--- src/rtl/ui_pkg.sv ---
// Shared UI-block definitions: FSM state encoding for the LED stretcher.
package ui_pkg;

  localparam int unsigned STATE_W = 2;

  typedef enum logic [STATE_W-1:0] {
    IDLE = 2'b00,
    ON   = 2'b01,
    GAP  = 2'b10
  } state_t;

endpackage

--- src/rtl/sat_updown_counter.sv ---
// Saturating up/down counter; drop pulses when an increment is lost at max.
module sat_updown_counter #(
  parameter int unsigned WIDTH = 4
) (
  input  logic             clk,
  input  logic             rst,
  input  logic             inc,
  input  logic             dec,
  output logic [WIDTH-1:0] count,
  output logic             sat,
  output logic             drop
);

  localparam logic [WIDTH-1:0] MAX_COUNT = '1;

  assign sat  = (count == MAX_COUNT);
  assign drop = inc && !dec && sat;

  // Simultaneous inc and dec cancel; dec at zero is ignored.
  always_ff @(posedge clk) begin
    if (rst) begin
      count <= '0;
    end else if (inc && !dec && !sat) begin
      count <= count + WIDTH'(1);
    end else if (dec && !inc && (count != '0)) begin
      count <= count - WIDTH'(1);
    end
  end

endmodule

--- src/rtl/event_led_stretcher.sv ---
// Stretches one-cycle event strobes into counted LED blinks with a dark gap.
// Optional LED dimming during blinks is built when EVENT_LED_PWM_EN is defined.
module event_led_stretcher
  import ui_pkg::*;
#(
  parameter int unsigned ON_CYCLES  = 5_000_000,
  parameter int unsigned GAP_CYCLES = 5_000_000,
  parameter int unsigned CNT_WIDTH  = 24,
  parameter int unsigned PEND_WIDTH = 4,
  parameter int unsigned PWM_WIDTH  = 4,
  parameter int unsigned PWM_DUTY   = 4
) (
  input  logic                  clk,
  input  logic                  rst,
  input  logic                  ev,
  output logic                  led,
  output logic                  busy,
  output logic [PEND_WIDTH-1:0] pending,
  output logic                  overflow
);

  localparam logic [CNT_WIDTH-1:0] ON_LAST  = CNT_WIDTH'(ON_CYCLES - 1);
  localparam logic [CNT_WIDTH-1:0] GAP_LAST = CNT_WIDTH'(GAP_CYCLES - 1);

  // Elaboration-time parameter sanity checks.
  if (ON_CYCLES < 1 || GAP_CYCLES < 1) begin : g_bad_phase
    $error("event_led_stretcher: ON_CYCLES and GAP_CYCLES must be >= 1");
  end
  if (PWM_WIDTH < 1 || PWM_DUTY > (1 << PWM_WIDTH)) begin : g_bad_pwm
    $error("event_led_stretcher: PWM_DUTY exceeds PWM period");
  end

  state_t               state, state_d;
  logic [CNT_WIDTH-1:0] cnt, cnt_d;
  logic                 pend_inc, pend_dec;
  logic                 pend_sat, pend_drop;
  logic                 led_d;

  // State and phase counter register.
  always_ff @(posedge clk) begin
    if (rst) begin
      state <= IDLE;
      cnt   <= '0;
    end else begin
      state <= state_d;
      cnt   <= cnt_d;
    end
  end

  // Next state, phase counter and pending-queue control.
  always_comb begin
    state_d  = state;
    cnt_d    = cnt + CNT_WIDTH'(1);
    pend_inc = 1'b0;
    pend_dec = 1'b0;
    case (state)
      IDLE: begin
        cnt_d = '0;
        if (ev) state_d = ON;
      end
      ON: begin
        pend_inc = ev;
        if (cnt == ON_LAST) begin
          state_d = GAP;
          cnt_d   = '0;
        end
      end
      GAP: begin
        if (cnt == GAP_LAST) begin
          cnt_d = '0;
          // An event on the last gap cycle is consumed directly by the next blink.
          pend_dec = (pending != '0) && !ev;
          state_d  = ((pending != '0) || ev) ? ON : IDLE;
        end else begin
          pend_inc = ev;
        end
      end
      default: begin
        state_d = IDLE;
        cnt_d   = '0;
      end
    endcase
  end

  sat_updown_counter #(
    .WIDTH(PEND_WIDTH)
  ) u_pending (
    .clk  (clk),
    .rst  (rst),
    .inc  (pend_inc),
    .dec  (pend_dec),
    .count(pending),
    .sat  (pend_sat),
    .drop (pend_drop)
  );

  drop_implies_sat : assert property (@(posedge clk) disable iff (rst) pend_drop |-> pend_sat);

`ifdef EVENT_LED_PWM_EN
  logic [PWM_WIDTH-1:0] pwm_cnt;
  logic [PWM_WIDTH-1:0] pwm_cnt_d;

  assign pwm_cnt_d = pwm_cnt + PWM_WIDTH'(1);

  always_ff @(posedge clk) begin
    if (rst) pwm_cnt <= '0;
    else     pwm_cnt <= pwm_cnt_d;
  end

  // led follows the PWM value that will be current after this edge.
  assign led_d = (state_d == ON) && (32'(pwm_cnt_d) < PWM_DUTY);
`else
  assign led_d = (state_d == ON);
`endif

  // Registered LED, busy and sticky overflow.
  always_ff @(posedge clk) begin
    if (rst) begin
      led      <= 1'b0;
      busy     <= 1'b0;
      overflow <= 1'b0;
    end else begin
      led      <= led_d;
      busy     <= (state_d != IDLE);
      overflow <= overflow | pend_drop;
    end
  end

endmodule

--- config.mk ---
export PLATFORM = asap7
export DESIGN_NAME = event_led_stretcher
export DESIGN_NICKNAME = d
export VERILOG_FILES = /design/src/rtl/ui_pkg.sv /design/src/rtl/sat_updown_counter.sv /design/src/rtl/event_led_stretcher.sv
export SDC_FILE = /design/constraint.sdc
export NUM_CORES = 1
export LEC_CHECK = 0
export BUFFER_PORTS_ARGS = -buffer_cell BUFx2_ASAP7_75t_R
export CORE_UTILIZATION = 45
export CORNER = TC
export CTS_CLUSTER_SIZE = 28
export DETAILED_ROUTE_END_ITERATION = 12
export HOLD_SLACK_MARGIN = 15.0
export PLACE_DENSITY = 0.63
export SYNTH_ARGS = -nofsm -noshare
export SYNTH_HDL_FRONTEND = slang
export SYNTH_HIERARCHICAL = 1
export SYNTH_MINIMUM_KEEP_SIZE = 0
export SYNTH_SLANG_ARGS = --single-unit
export TNS_END_PERCENT = 30
--- constraint.sdc ---
# times in ps, capacitances in fF
create_clock -name clk -period 565 [get_ports clk]
set_clock_uncertainty 20 [all_clocks]
set_input_delay 113 -clock clk [delete_from_list [all_inputs] [get_ports clk]]
set_output_delay 113 -clock clk [all_outputs]
set_load 0.5 [all_outputs]
# Word level (Yosys, flattened, before mapping)
# Index checks and enable logic that the tools add are counted.
[totals] regBits=33 input_bits=3 out_inout_bits=7
[classes] addsub=3 eq_ne=5 mux=11 n_bitwise=2 n_reduce_logical=17
[op_table] operator="$add A24 B1 Y24 const B" count=1
[op_table] operator="$eq A24 B23 Y1 const B" count=1
[op_table] operator="$mux W4" count=2
[op_table] operator="$logic_and A1 B1 Y1" count=6
[op_table] operator="$mux W2" count=3
[op_table] operator="$pmux W2 S3" count=1
[op_table] operator="$add A4 B1 Y4 const B" count=1
[op_table] operator="$eq A2 B1 Y1 const B" count=2
[op_table] operator="$eq A4 B4 Y1 const B" count=1
[op_table] operator="$logic_not A1 Y1" count=4
[op_table] operator="$mux W1" count=4
[op_table] operator="$reduce_bool A2 Y1" count=2
[op_table] operator="$reduce_bool A4 Y1" count=1
[op_table] operator="$sub A4 B1 Y4 const B" count=1
[op_table] operator="$reduce_or A3 Y1" count=1
[op_table] operator="$eq A2 B2 Y1 const B" count=1
[op_table] operator="$logic_not A2 Y1" count=1
[op_table] operator="$pmux W1 S2" count=1
[op_table] operator="$reduce_or A2 Y1" count=1
[op_table] operator="$logic_or A1 B1 Y1" count=1
[op_table] operator="$not A1 Y1" count=1
[op_table] operator="$or A1 B1 Y1" count=1

# Logic depth before layout (Yosys ltp)
# Gate-level depths: netlist (run 1).
[depth] depth_word=8 mapped_depth=12

# Cells and area by module
# Netlist (run 1), hierarchy kept.
[by_module_without_submodules] module="event_led_stretcher" n_inst=1 cells_each=176 area_per_inst_um2=23.445 seq_area_each_um2=8.165
[by_module_without_submodules] module="sat_updown_counter" n_inst=1 cells_each=37 area_per_inst_um2=4.345 seq_area_each_um2=1.166

# Worst setup path before layout (run 1)
# Ideal clock, no wire load.
[synth_path] path_type="reg2reg" startpoint="reg cnt[0]" endpoint="reg u_pending.count[2]" setup_ps=17.0 t_arrival_ps=398.1 t_required_ps=528.0 slack_ps=129.9 stages_incl_launch_ff=12 n_path_buf=0 synth_period_minus_slack_ps=435.1 path_cell_list="DFFHQNx1 > OR5x1 > OR5x2 > NOR3x1 > AND4x1 > INVx1 > NAND3x2 > INVx1 > FAx1 > OR4x1 > OA211x2 > AO21x2"
[synth_via] elab_chain_cells=7 word_cells_on_any_way=13 classes_between="eq/ne: 1; mux: 5; reduce/logical: 7"
[synth_lines] element="start: declaration" line_no="event_led_stretcher.sv:34" text="logic [CNT_WIDTH-1:0] cnt, cnt_d;"
[synth_lines] element="start signal: assignment" line_no="event_led_stretcher.sv:46" text="cnt <= cnt_d;"
[synth_lines] element="$eq A24 B23 Y1 (*)" line_no="event_led_stretcher.sv:69" text="if (cnt == GAP_LAST) begin"
[synth_lines] element="$mux W1 (*)" line_no="event_led_stretcher.sv:69"
[synth_lines] element="$mux W1 (*)" line_no="event_led_stretcher.sv:56" text="case (state)"
[synth_lines] element="net pend_dec" line_no="event_led_stretcher.sv:35" text="logic pend_inc, pend_dec;"
[synth_lines] element="$logic_not A1 Y1" line_no="sat_updown_counter.sv:23" text="end else if (inc && !dec && !sat) begin"
[synth_lines] element="$logic_and A1 B1 Y1 (2 in a row)" line_no="sat_updown_counter.sv:23"
[synth_lines] element="$mux W4 or $reduce_bool A2 Y1 (tied branches)"
[synth_lines] element="end signal: assignment" line_no="sat_updown_counter.sv:24" text="count <= count + WIDTH'(1);"
[synth_lines] element="end signal: assignment" line_no="sat_updown_counter.sv:26" text="count <= count - WIDTH'(1);"
[synth_lines] element="end: declaration" line_no="sat_updown_counter.sv:9" text="output logic [WIDTH-1:0] count,"
# The timed path passes the listed nets; every way through them passes the cells marked *.
# A chain may end at the register's enable or synchronous reset.

# Worst setup path in the final report (run 1)
# Ends and elaborated chain as after synthesis.

==> flow_summary.ini, run 1 <==
[outcome]
status = finished, final reports clean

[power_and_ir_drop]
ir_worst_vdd_mv = 0.839
p_leak_nw = 26.3
power.density_mw_per_mm2 = 4070

[yosys]
yosysSeqAreaShare = 0.336
syn_avg_cell_area_um2 = 0.130
yosysTopAreaCellShare = 0.336
synth_cells = 213
synthDistinctLibCells = 34
synth_area_leader_cell = DFFHQNx1
syn_nets = 217
ys_seq_elements = 32
synthTopCellsByArea = DFFHQNx1 34%, AND4x2 7.1%, OAI21x1 5.9%
yosys_warnings = 33
syn_area_um2 = 27.8

[timing]
setup_viol = 0
finalSetupTns_ps = 0
fmax_mhz = 2030
worst_pin_slew_ps = 161
period_share = 0.871
rsz0062_at_grt = no
slew_violations = 0
period_needed_ps = 492
hold_viol_final = 0
whs_ps = 46.4
max_slew_margin = 0.496

[routing]
vias_per_cell = 6.79
wirelength_um = 429
wire_per_inst_um = 1.57
drc = 0
drt-pass1-iter-count = 4
drt-initial-drc-count = 37
dr_total_vias = 1854
ant_nets = 0

[clocking]
cts.sinks = 32
cts_tree = done
postCtsSetupRepairBufs = 0
ctsResizeCount = 0
htreeDepth = 2
numCtsBuffers = 5
cts_hold_buf = 0
root_buffer = BUFx2
clk_path_buf_depth = 2
clkTransAtPathRegs_ps = 31
clock_latency_ps = 53

[global_route]
grt_pass1_vias = 1651
grtUsageTotal = 0.0559
grt_max_degree = 25
grt_pass1_wl_um = 717
gr-total-overflow = 0

[layout]
layout.nets = 220
layout-drive-gt1-share = 0.378
syn2layout_area_growth_pct = 5.46
antenna_cells = 0

[critical_path]
cp-end-kind = flop
critPathKind = reg2reg
crit_path_max_fanout = 11
cp-start-kind = flop
cp.arrival_ps = 513
required_ps = 586

[placement]
hpwl_um = 304
port_buffers = 9
place_congestion = 0.569

[floorplanning]
die_x_um = 9.86
die_y_um = 9.86
start_util = 0.469
rows = 28
ios = 10
die_area_um2 = 97.2
core_area_um2 = 59.2

[run]
maxCapViolations = 0

[hold_path]
hold_class = reg2reg
-- layer usage --
layer | GRT usage | share of wire | wire [um]
M3 | 0.0991 | 0.45 | 192
M4 | 0.0187 | 0.070 | 30
M5 | 0.0186 | 0.021 | 9
M7 | 0 | 0 | 0
M6 | 0 | 0 | 0
M2 | 0.137 | 0.46 | 197
-- registers in the layout, indices dropped and copies added (netlist names) --
| name | count |
|---|---|
| led | 1 |
| cnt | 24 |
| state | 1 |
| u_pending/count | 4 |
| busy | 1 |
| overflow | 1 |
-- worst max-delay path, stage by stage (launching register included) --
cell and delay (ps):
DFFHQNx1 72, OR5x1 77, OR5x2 74, NOR3x1 21, AND4x1 33, INVx1 25
NAND3x2 33, INVx1 19, FAx1 29, OR4x1 29, OA211x2 29, AO21x2 16
-- per-stage QoR --
stage / cell area, um^2 / util / std cells / power, mW / setup slack [ps]
2_1_floorplan: 27.8 / - / 213 / 0.0782 / 130
3_3_place_gp: 28.6 / 0.483 / 265 / 0.0798 / 84.3
3_5_place_dp: 28.6 / 0.483 / 265 / 0.0797 / 80.6
4_1_cts: 29.3 / 0.495 / 273 / 0.120 / 76.9
5_1_grt: 29.3 / 0.495 / 273 / 0.122 / 63.1
6_report: 29.3 / 0.495 / 273 / 0.119 / 72.8
-- report_power, final --
part	switching (mW)	internal [mW]	total (mW)
logic	0.00428	0.00384	0.00814
clock network	0.0236	0.0188	0.0424
registers	0.00124	0.0674	0.0686
-- cell type report --
type	instances	area, um^2
clock buffer	7	0.642
fill	323	29.9
clock inverter	1	0.0729
sequential	32	9.33
multi-input combinational	142	15.8
timing repair buffer	10	0.744
tap	56	1.63
inverter	25	1.11
-- cell usage after synthesis, drive strengths merged --
library cell / number
INV: 25
NOR3: 1
OA211: 4
AOI21: 2
OA21: 5
AO21: 3
OA31: 3
XNOR2: 1
OR2: 14
NOR2: 5
NAND2: 10
AOI211: 1
AND3: 8
OR3: 14
AND2: 6
DFFHQN: 32
AND5: 4
OR5: 10
NAND3: 1
OAI21: 14
BUF: 14
AND4: 20
XOR2: 4
OR4: 11
FA: 1
-- final timing paths --
check            from  slack [ps]                  to  cells after the start
max            cnt[0]          73  u_pending/count[2]                     11
min          overflow          46            overflow                      2
max reg2reg    cnt[0]          73  u_pending/count[2]                     11
min reg2reg  overflow          46            overflow                      2
-- placed cells by master (no fill, tap or decap) --
cell,netlist,final
AND2x2,6,6
AND3x1,4,4
AND3x2,4,4
AND4x1,3,3
AND4x2,17,17
AND5x1,4,4
AO21x1,2,2
AO21x2,1,1
AOI211x1,1,1
AOI21x1,2,2
BUFx10,0,1
BUFx2,8,15
BUFx3,0,1
DFFHQNx1,32,32
FAx1,1,1
INVx1,24,24
INVx2,1,1
INVx3,0,1
NAND2x1,10,10
NAND3x2,1,1
NOR2x1,5,5
NOR3x1,1,1
OA211x2,4,4
OA21x2,5,5
OA31x2,3,3
OAI21x1,14,14
OR2x2,6,6
OR2x4,8,8
OR3x1,14,14
OR4x1,10,10
OR4x2,1,1
OR5x1,8,8
OR5x2,2,2
XNOR2x2,1,1
XOR2x2,4,4
-- cells by family after synthesis --
logic type	synth area share
simple gates	0.389
buf+inv	0.0965
compound gates	0.142
flops	0.336
xor+xnor	0.0289
fa+ha+maj	0.00735
Note: power is estimated with default switching activity, not from simulation.
==> inputs of run 2 (changes only) <==
--- a/config.mk
+++ b/config.mk
@@ -6,12 +6,12 @@
 export NUM_CORES = 1
 export LEC_CHECK = 0
 export BUFFER_PORTS_ARGS = -buffer_cell BUFx2_ASAP7_75t_R
-export CORE_UTILIZATION = 45
+export CORE_UTILIZATION = 25
 export CORNER = TC
 export CTS_CLUSTER_SIZE = 28
 export DETAILED_ROUTE_END_ITERATION = 12
 export HOLD_SLACK_MARGIN = 15.0
-export PLACE_DENSITY = 0.63
+export PLACE_DENSITY = 0.41
 export SYNTH_ARGS = -nofsm -noshare
 export SYNTH_HDL_FRONTEND = slang
 export SYNTH_HIERARCHICAL = 1
==> run 2 against run 1 <==
- worst hold slack better by 0.064 ps
- maximum frequency up 8.5%
- clock power down 8.5%
- design area up 1.7%
- critical path depth unchanged
- first-iteration DRC count down 22%
- global-route usage down 1.8 points
- clock-buffer cell count up 1
- highest routed layer unchanged
- sequential power about the same
- utilization down 22 points
- sequential share of layout area down 0.53 points
- die area up 62%
==> flow_summary.ini, run 2 (synthesized netlist as in run 1, its figures left out) <==
[layout]
layout-drive-gt1-share = 0.378
syn2layout_area_growth_pct = 7.24
antenna_cells = 0
fin_util = 0.277
final_common_cell = DFFHQNx1
layout_common_cells = 32 x DFFHQNx1, 24 x INVx1, 17 x AND4x2
largest-register = cnt
largest_reg_flops = 24
layout.nets = 220
top_regs = cnt x24, u_pending/count x4

[power_and_ir_drop]
power.density_mw_per_mm2 = 3880
p_leak_nw = 26.1
ir_worst_vdd_mv = 1.02

[clocking]
cts_tree = done
htreeDepth = 2
clkTransAtPathRegs_ps = 31
clock_latency_ps = 51
cts_hold_buf = 0
numCtsBuffers = 5
cts.sinks = 32
clk_path_buf_depth = 2
root_buffer = BUFx2
postCtsSetupRepairBufs = 0
ctsResizeCount = 0

[timing]
finalSetupTns_ps = 0
rsz0062_at_grt = no
setup_viol = 0
hold_viol_final = 0
max_slew_margin = 0.491
slew_violations = 0
worst_pin_slew_ps = 163
period_needed_ps = 454
whs_ps = 46.5
fmax_mhz = 2200
period_share = 0.803
setup_ws_ps = 111

[global_route]
grt_max_degree = 25
grt_pass1_vias = 1710
grtUsageTotal = 0.0382
gr-total-overflow = 0
grt_pass1_wl_um = 806

[floorplanning]
rows = 38
start_util = 0.259
die_x_um = 12.5
die_area_um2 = 157
ios = 10
die_y_um = 12.5
core_area_um2 = 107

[placement]
hpwl_um = 349
place_congestion = 0.499
dp_slack_ps = 113
port_buffers = 9

[critical_path]
cp-end-kind = flop
crit_path_max_fanout = 7
cp-start-kind = flop
cp.arrival_ps = 475
critPathKind = reg2reg
required_ps = 586

[routing]
drt-initial-drc-count = 29
vias_per_cell = 6.23
drt-pass1-iter-count = 3
ant_nets = 0
dr_total_vias = 1825
drc = 0
wire_per_inst_um = 1.67
wirelength_um = 488

[run]
maxCapViolations = 0

[hold_path]
hold_class = reg2reg

[outcome]
status = finished, final reports clean
[run 2: critical path: stages (launching register included)]
cell	delay [ps]
DFFHQNx1	72
OR5x1	50
OR5x2	66
NOR3x1	22
AND4x1	33
INVx1	26
NAND3x2	33
INVx1	18
FAx1	28
OR4x1	28
OA211x2	28
AO21x2	16
[run 2: per-layer routing]
layer | share of wire | vias to the layer above | track usage | wire length [um]
M1 | - | 770 | - | -
M2 | 0.49 | 1006 | 0.0954 | 239
M3 | 0.45 | 43 | 0.0700 | 222
M4 | 0.039 | 6 | 0.0124 | 19
M5 | 0.012 | 0 | 0.00844 | 6
M6 | 0 | 0 | 0 | 0
M7 | 0 | - | 0 | 0
[run 2: per-stage QoR]
| stage | total power, mW | instances | instance area, um^2 |
|---|---|---|---|
| after global routing | 0.119 | 293 | 29.8 |
| after CTS | 0.117 | 293 | 29.8 |
| after detailed placement | 0.0798 | 285 | 29.2 |
| after global placement | 0.0800 | 285 | 29.2 |
| after floorplan | 0.0782 | 213 | 27.8 |
| final | 0.116 | 293 | 29.8 |
[run 2: area by class of cell]
cell class / count / area [um^2]
flip-flops and latches: 32 / 9.33
multi-input cells: 142 / 15.8
clock buffers: 8 / 0.627
repair buffers: 10 / 0.744
fillers: 489 / 77.7
well taps: 76 / 2.22
inverters: 25 / 1.11
[run 2: worst paths after layout]
kind / endpoint / slack, ps / depth (start not counted) / startpoint
setup / recovery: u_pending/count[2] / 111 / 11 / cnt[0]
hold reg to reg: cnt[4] / 46 / 2 / cnt[4]
setup reg to reg: u_pending/count[2] / 111 / 11 / cnt[0]
hold / removal: cnt[4] / 46 / 2 / cnt[4]
[run 2: report_power, final]
part / leakage (nW) / switching, mW / total [mW] / internal [mW]
Sequential: 7.03 / 0.00123 / 0.0686 / 0.0674
Clock: 0.614 / 0.0232 / 0.0388 / 0.0157
Combinational: 18.5 / 0.00431 / 0.00817 / 0.00384
==> inputs of run 3 (changes only) <==
==> constraint.sdc (replaced) <==
# times in ps, capacitances in fF
create_clock -name clk -period 420 [get_ports clk]
set_clock_uncertainty 20 [all_clocks]
set_input_delay 84 -clock clk [delete_from_list [all_inputs] [get_ports clk]]
set_output_delay 84 -clock clk [all_outputs]
set_load 0.5 [all_outputs]
==> run 3 against run 2 <==
- combinational power grew 59%
- design area grew 8.0%
- critical path depth is the same
- critical path type unchanged
- critical endpoint unchanged
==> flow_summary.ini, run 3 (synthesized netlist as in run 1, its figures left out) <==
[critical_path]
cp.arrival_ps = 434
cp-end-kind = flop
critPathKind = reg2reg
r2r_start = cnt[4]
required_ps = 442
worstSetupStartpoint = cnt[4]
crit_path_max_fanout = 5
cp-start-kind = flop

[routing]
drt-initial-drc-count = 52
dr_total_vias = 1944
vias_per_cell = 6.08
wire_per_inst_um = 1.68
dr_wl_m3_um = 248
topRoutingLayerUsed = M5
ant_nets = 0
wl_m4_um = 21
wirelength_um = 538
m2_length_um = 261
drc = 0
drt-pass1-iter-count = 2

[timing]
period_needed_ps = 412
period_share = 0.981
hold_viol_final = 0
max_slew_margin = 0.471
worst_pin_slew_ps = 169
slew_violations = 0
rsz0062_at_grt = no
setup_viol = 0
fmax_mhz = 2430

[floorplanning]
die_x_um = 12.5
core_area_um2 = 107
start_util = 0.259
die_area_um2 = 157
die_y_um = 12.5
ios = 10
rows = 38

[hold_path]
hold_class = in2reg
min_from = rst

[clocking]
cts_tree = done
clk_path_buf_depth = 2
clock_latency_ps = 52
numCtsBuffers = 5
cts_hold_buf = 0
root_buffer = BUFx2
clkTransAtPathRegs_ps = 32
cts.sinks = 32
htreeDepth = 2

[placement]
placed_area_um2 = 31.1
place_inst = 307
hpwl_um = 394
place_congestion = 0.519
port_buffers = 9

[power_and_ir_drop]
p_leak_nw = 31.6
power.density_mw_per_mm2 = 4850
ir_worst_vdd_mv = 1.20

[outcome]
status = finished, final reports clean

[global_route]
grt_pass1_vias = 1839
grtUsageTotal = 0.0431
gr-total-overflow = 0
grt_max_degree = 25
grt_pass1_wl_um = 882

[layout]
layout.nets = 247
final_common_cell = DFFHQNx1
fillers = 536
antenna_cells = 0
fin_area_um2 = 32.2
layout_common_cells = 32 x DFFHQNx1, 28 x BUFx3, 22 x INVx1
stdcell_count = 320
largest_reg_flops = 24
largest-register = cnt
top_regs = cnt x24, u_pending/count x4
layout-drive-gt1-share = 0.455
syn2layout_area_growth_pct = 15.8
fin_util = 0.300
multi_input_area_um2 = 15.8
seq_area_um2 = 9.33

[run]
maxCapViolations = 0
run 3: area by class of cell:
type | count | share of cell area
multi-input combinational | 142 | 0.490
sequential | 32 | 0.290
timing repair buffer | 37 | 0.0965
tap | 76 | 0.0688
inverter | 25 | 0.0353
clock buffer | 8 | 0.0195
run 3: path summary, 6_finish.rpt:
| path | end | slack, ps | depth (start not counted) |
|---|---|---|---|
| worst max register to register | u_pending/count[2] | 8 | 11 |
| worst min register to register | overflow | 47 | 2 |
| worst min-delay path | led | 37 | 3 |
| worst max-delay path | u_pending/count[2] | 8 | 11 |
run 3: per-layer routing:
| layer | vias up | GRT usage |
|---|---|---|
| M7 | - | 0 |
| M6 | 0 | 0 |
| M5 | 0 | 0.0107 |
| M4 | 5 | 0.0149 |
| M3 | 49 | 0.0800 |
| M2 | 1066 | 0.105 |
| M1 | 824 | - |
run 3: repair_timing:
item | in CTS | in global routing
gates resized for setup | 0 | 1
endpoints found under the hold margin | 0 | 0
setup endpoints to repair | 0 | 2
setup buffers | 0 | 5
run 3: critical path, stage by stage, from the launching register on:
cell,delay [ps]
DFFHQNx1,57
OR5x1,53
OR5x2,66
NOR3x1,20
AND4x1,35
INVx2,16
NAND3x2,22
INVx2,11
FAx1,27
OR4x1,31
OA211x2,28
AO21x2,16
run 3: where the power goes:
group	internal (mW)	switching (mW)
Sequential	0.0907	0.000960
Combinational	0.00611	0.00682
Clock	0.0210	0.0306
run 3: stage by stage:
step           hold slack, ps  setup slack (ps)  power, mW  TNS (ps)
6_report                 37.0              7.85      0.156         0
3_3_place_gp             47.6              7.60      0.109         0
4_1_cts                  35.3              3.66      0.158         0
3_5_place_dp             47.7              4.66      0.108         0
5_1_grt                  33.4            0.0738      0.161         0
2_1_floorplan            44.1             -8.38      0.105     -13.9
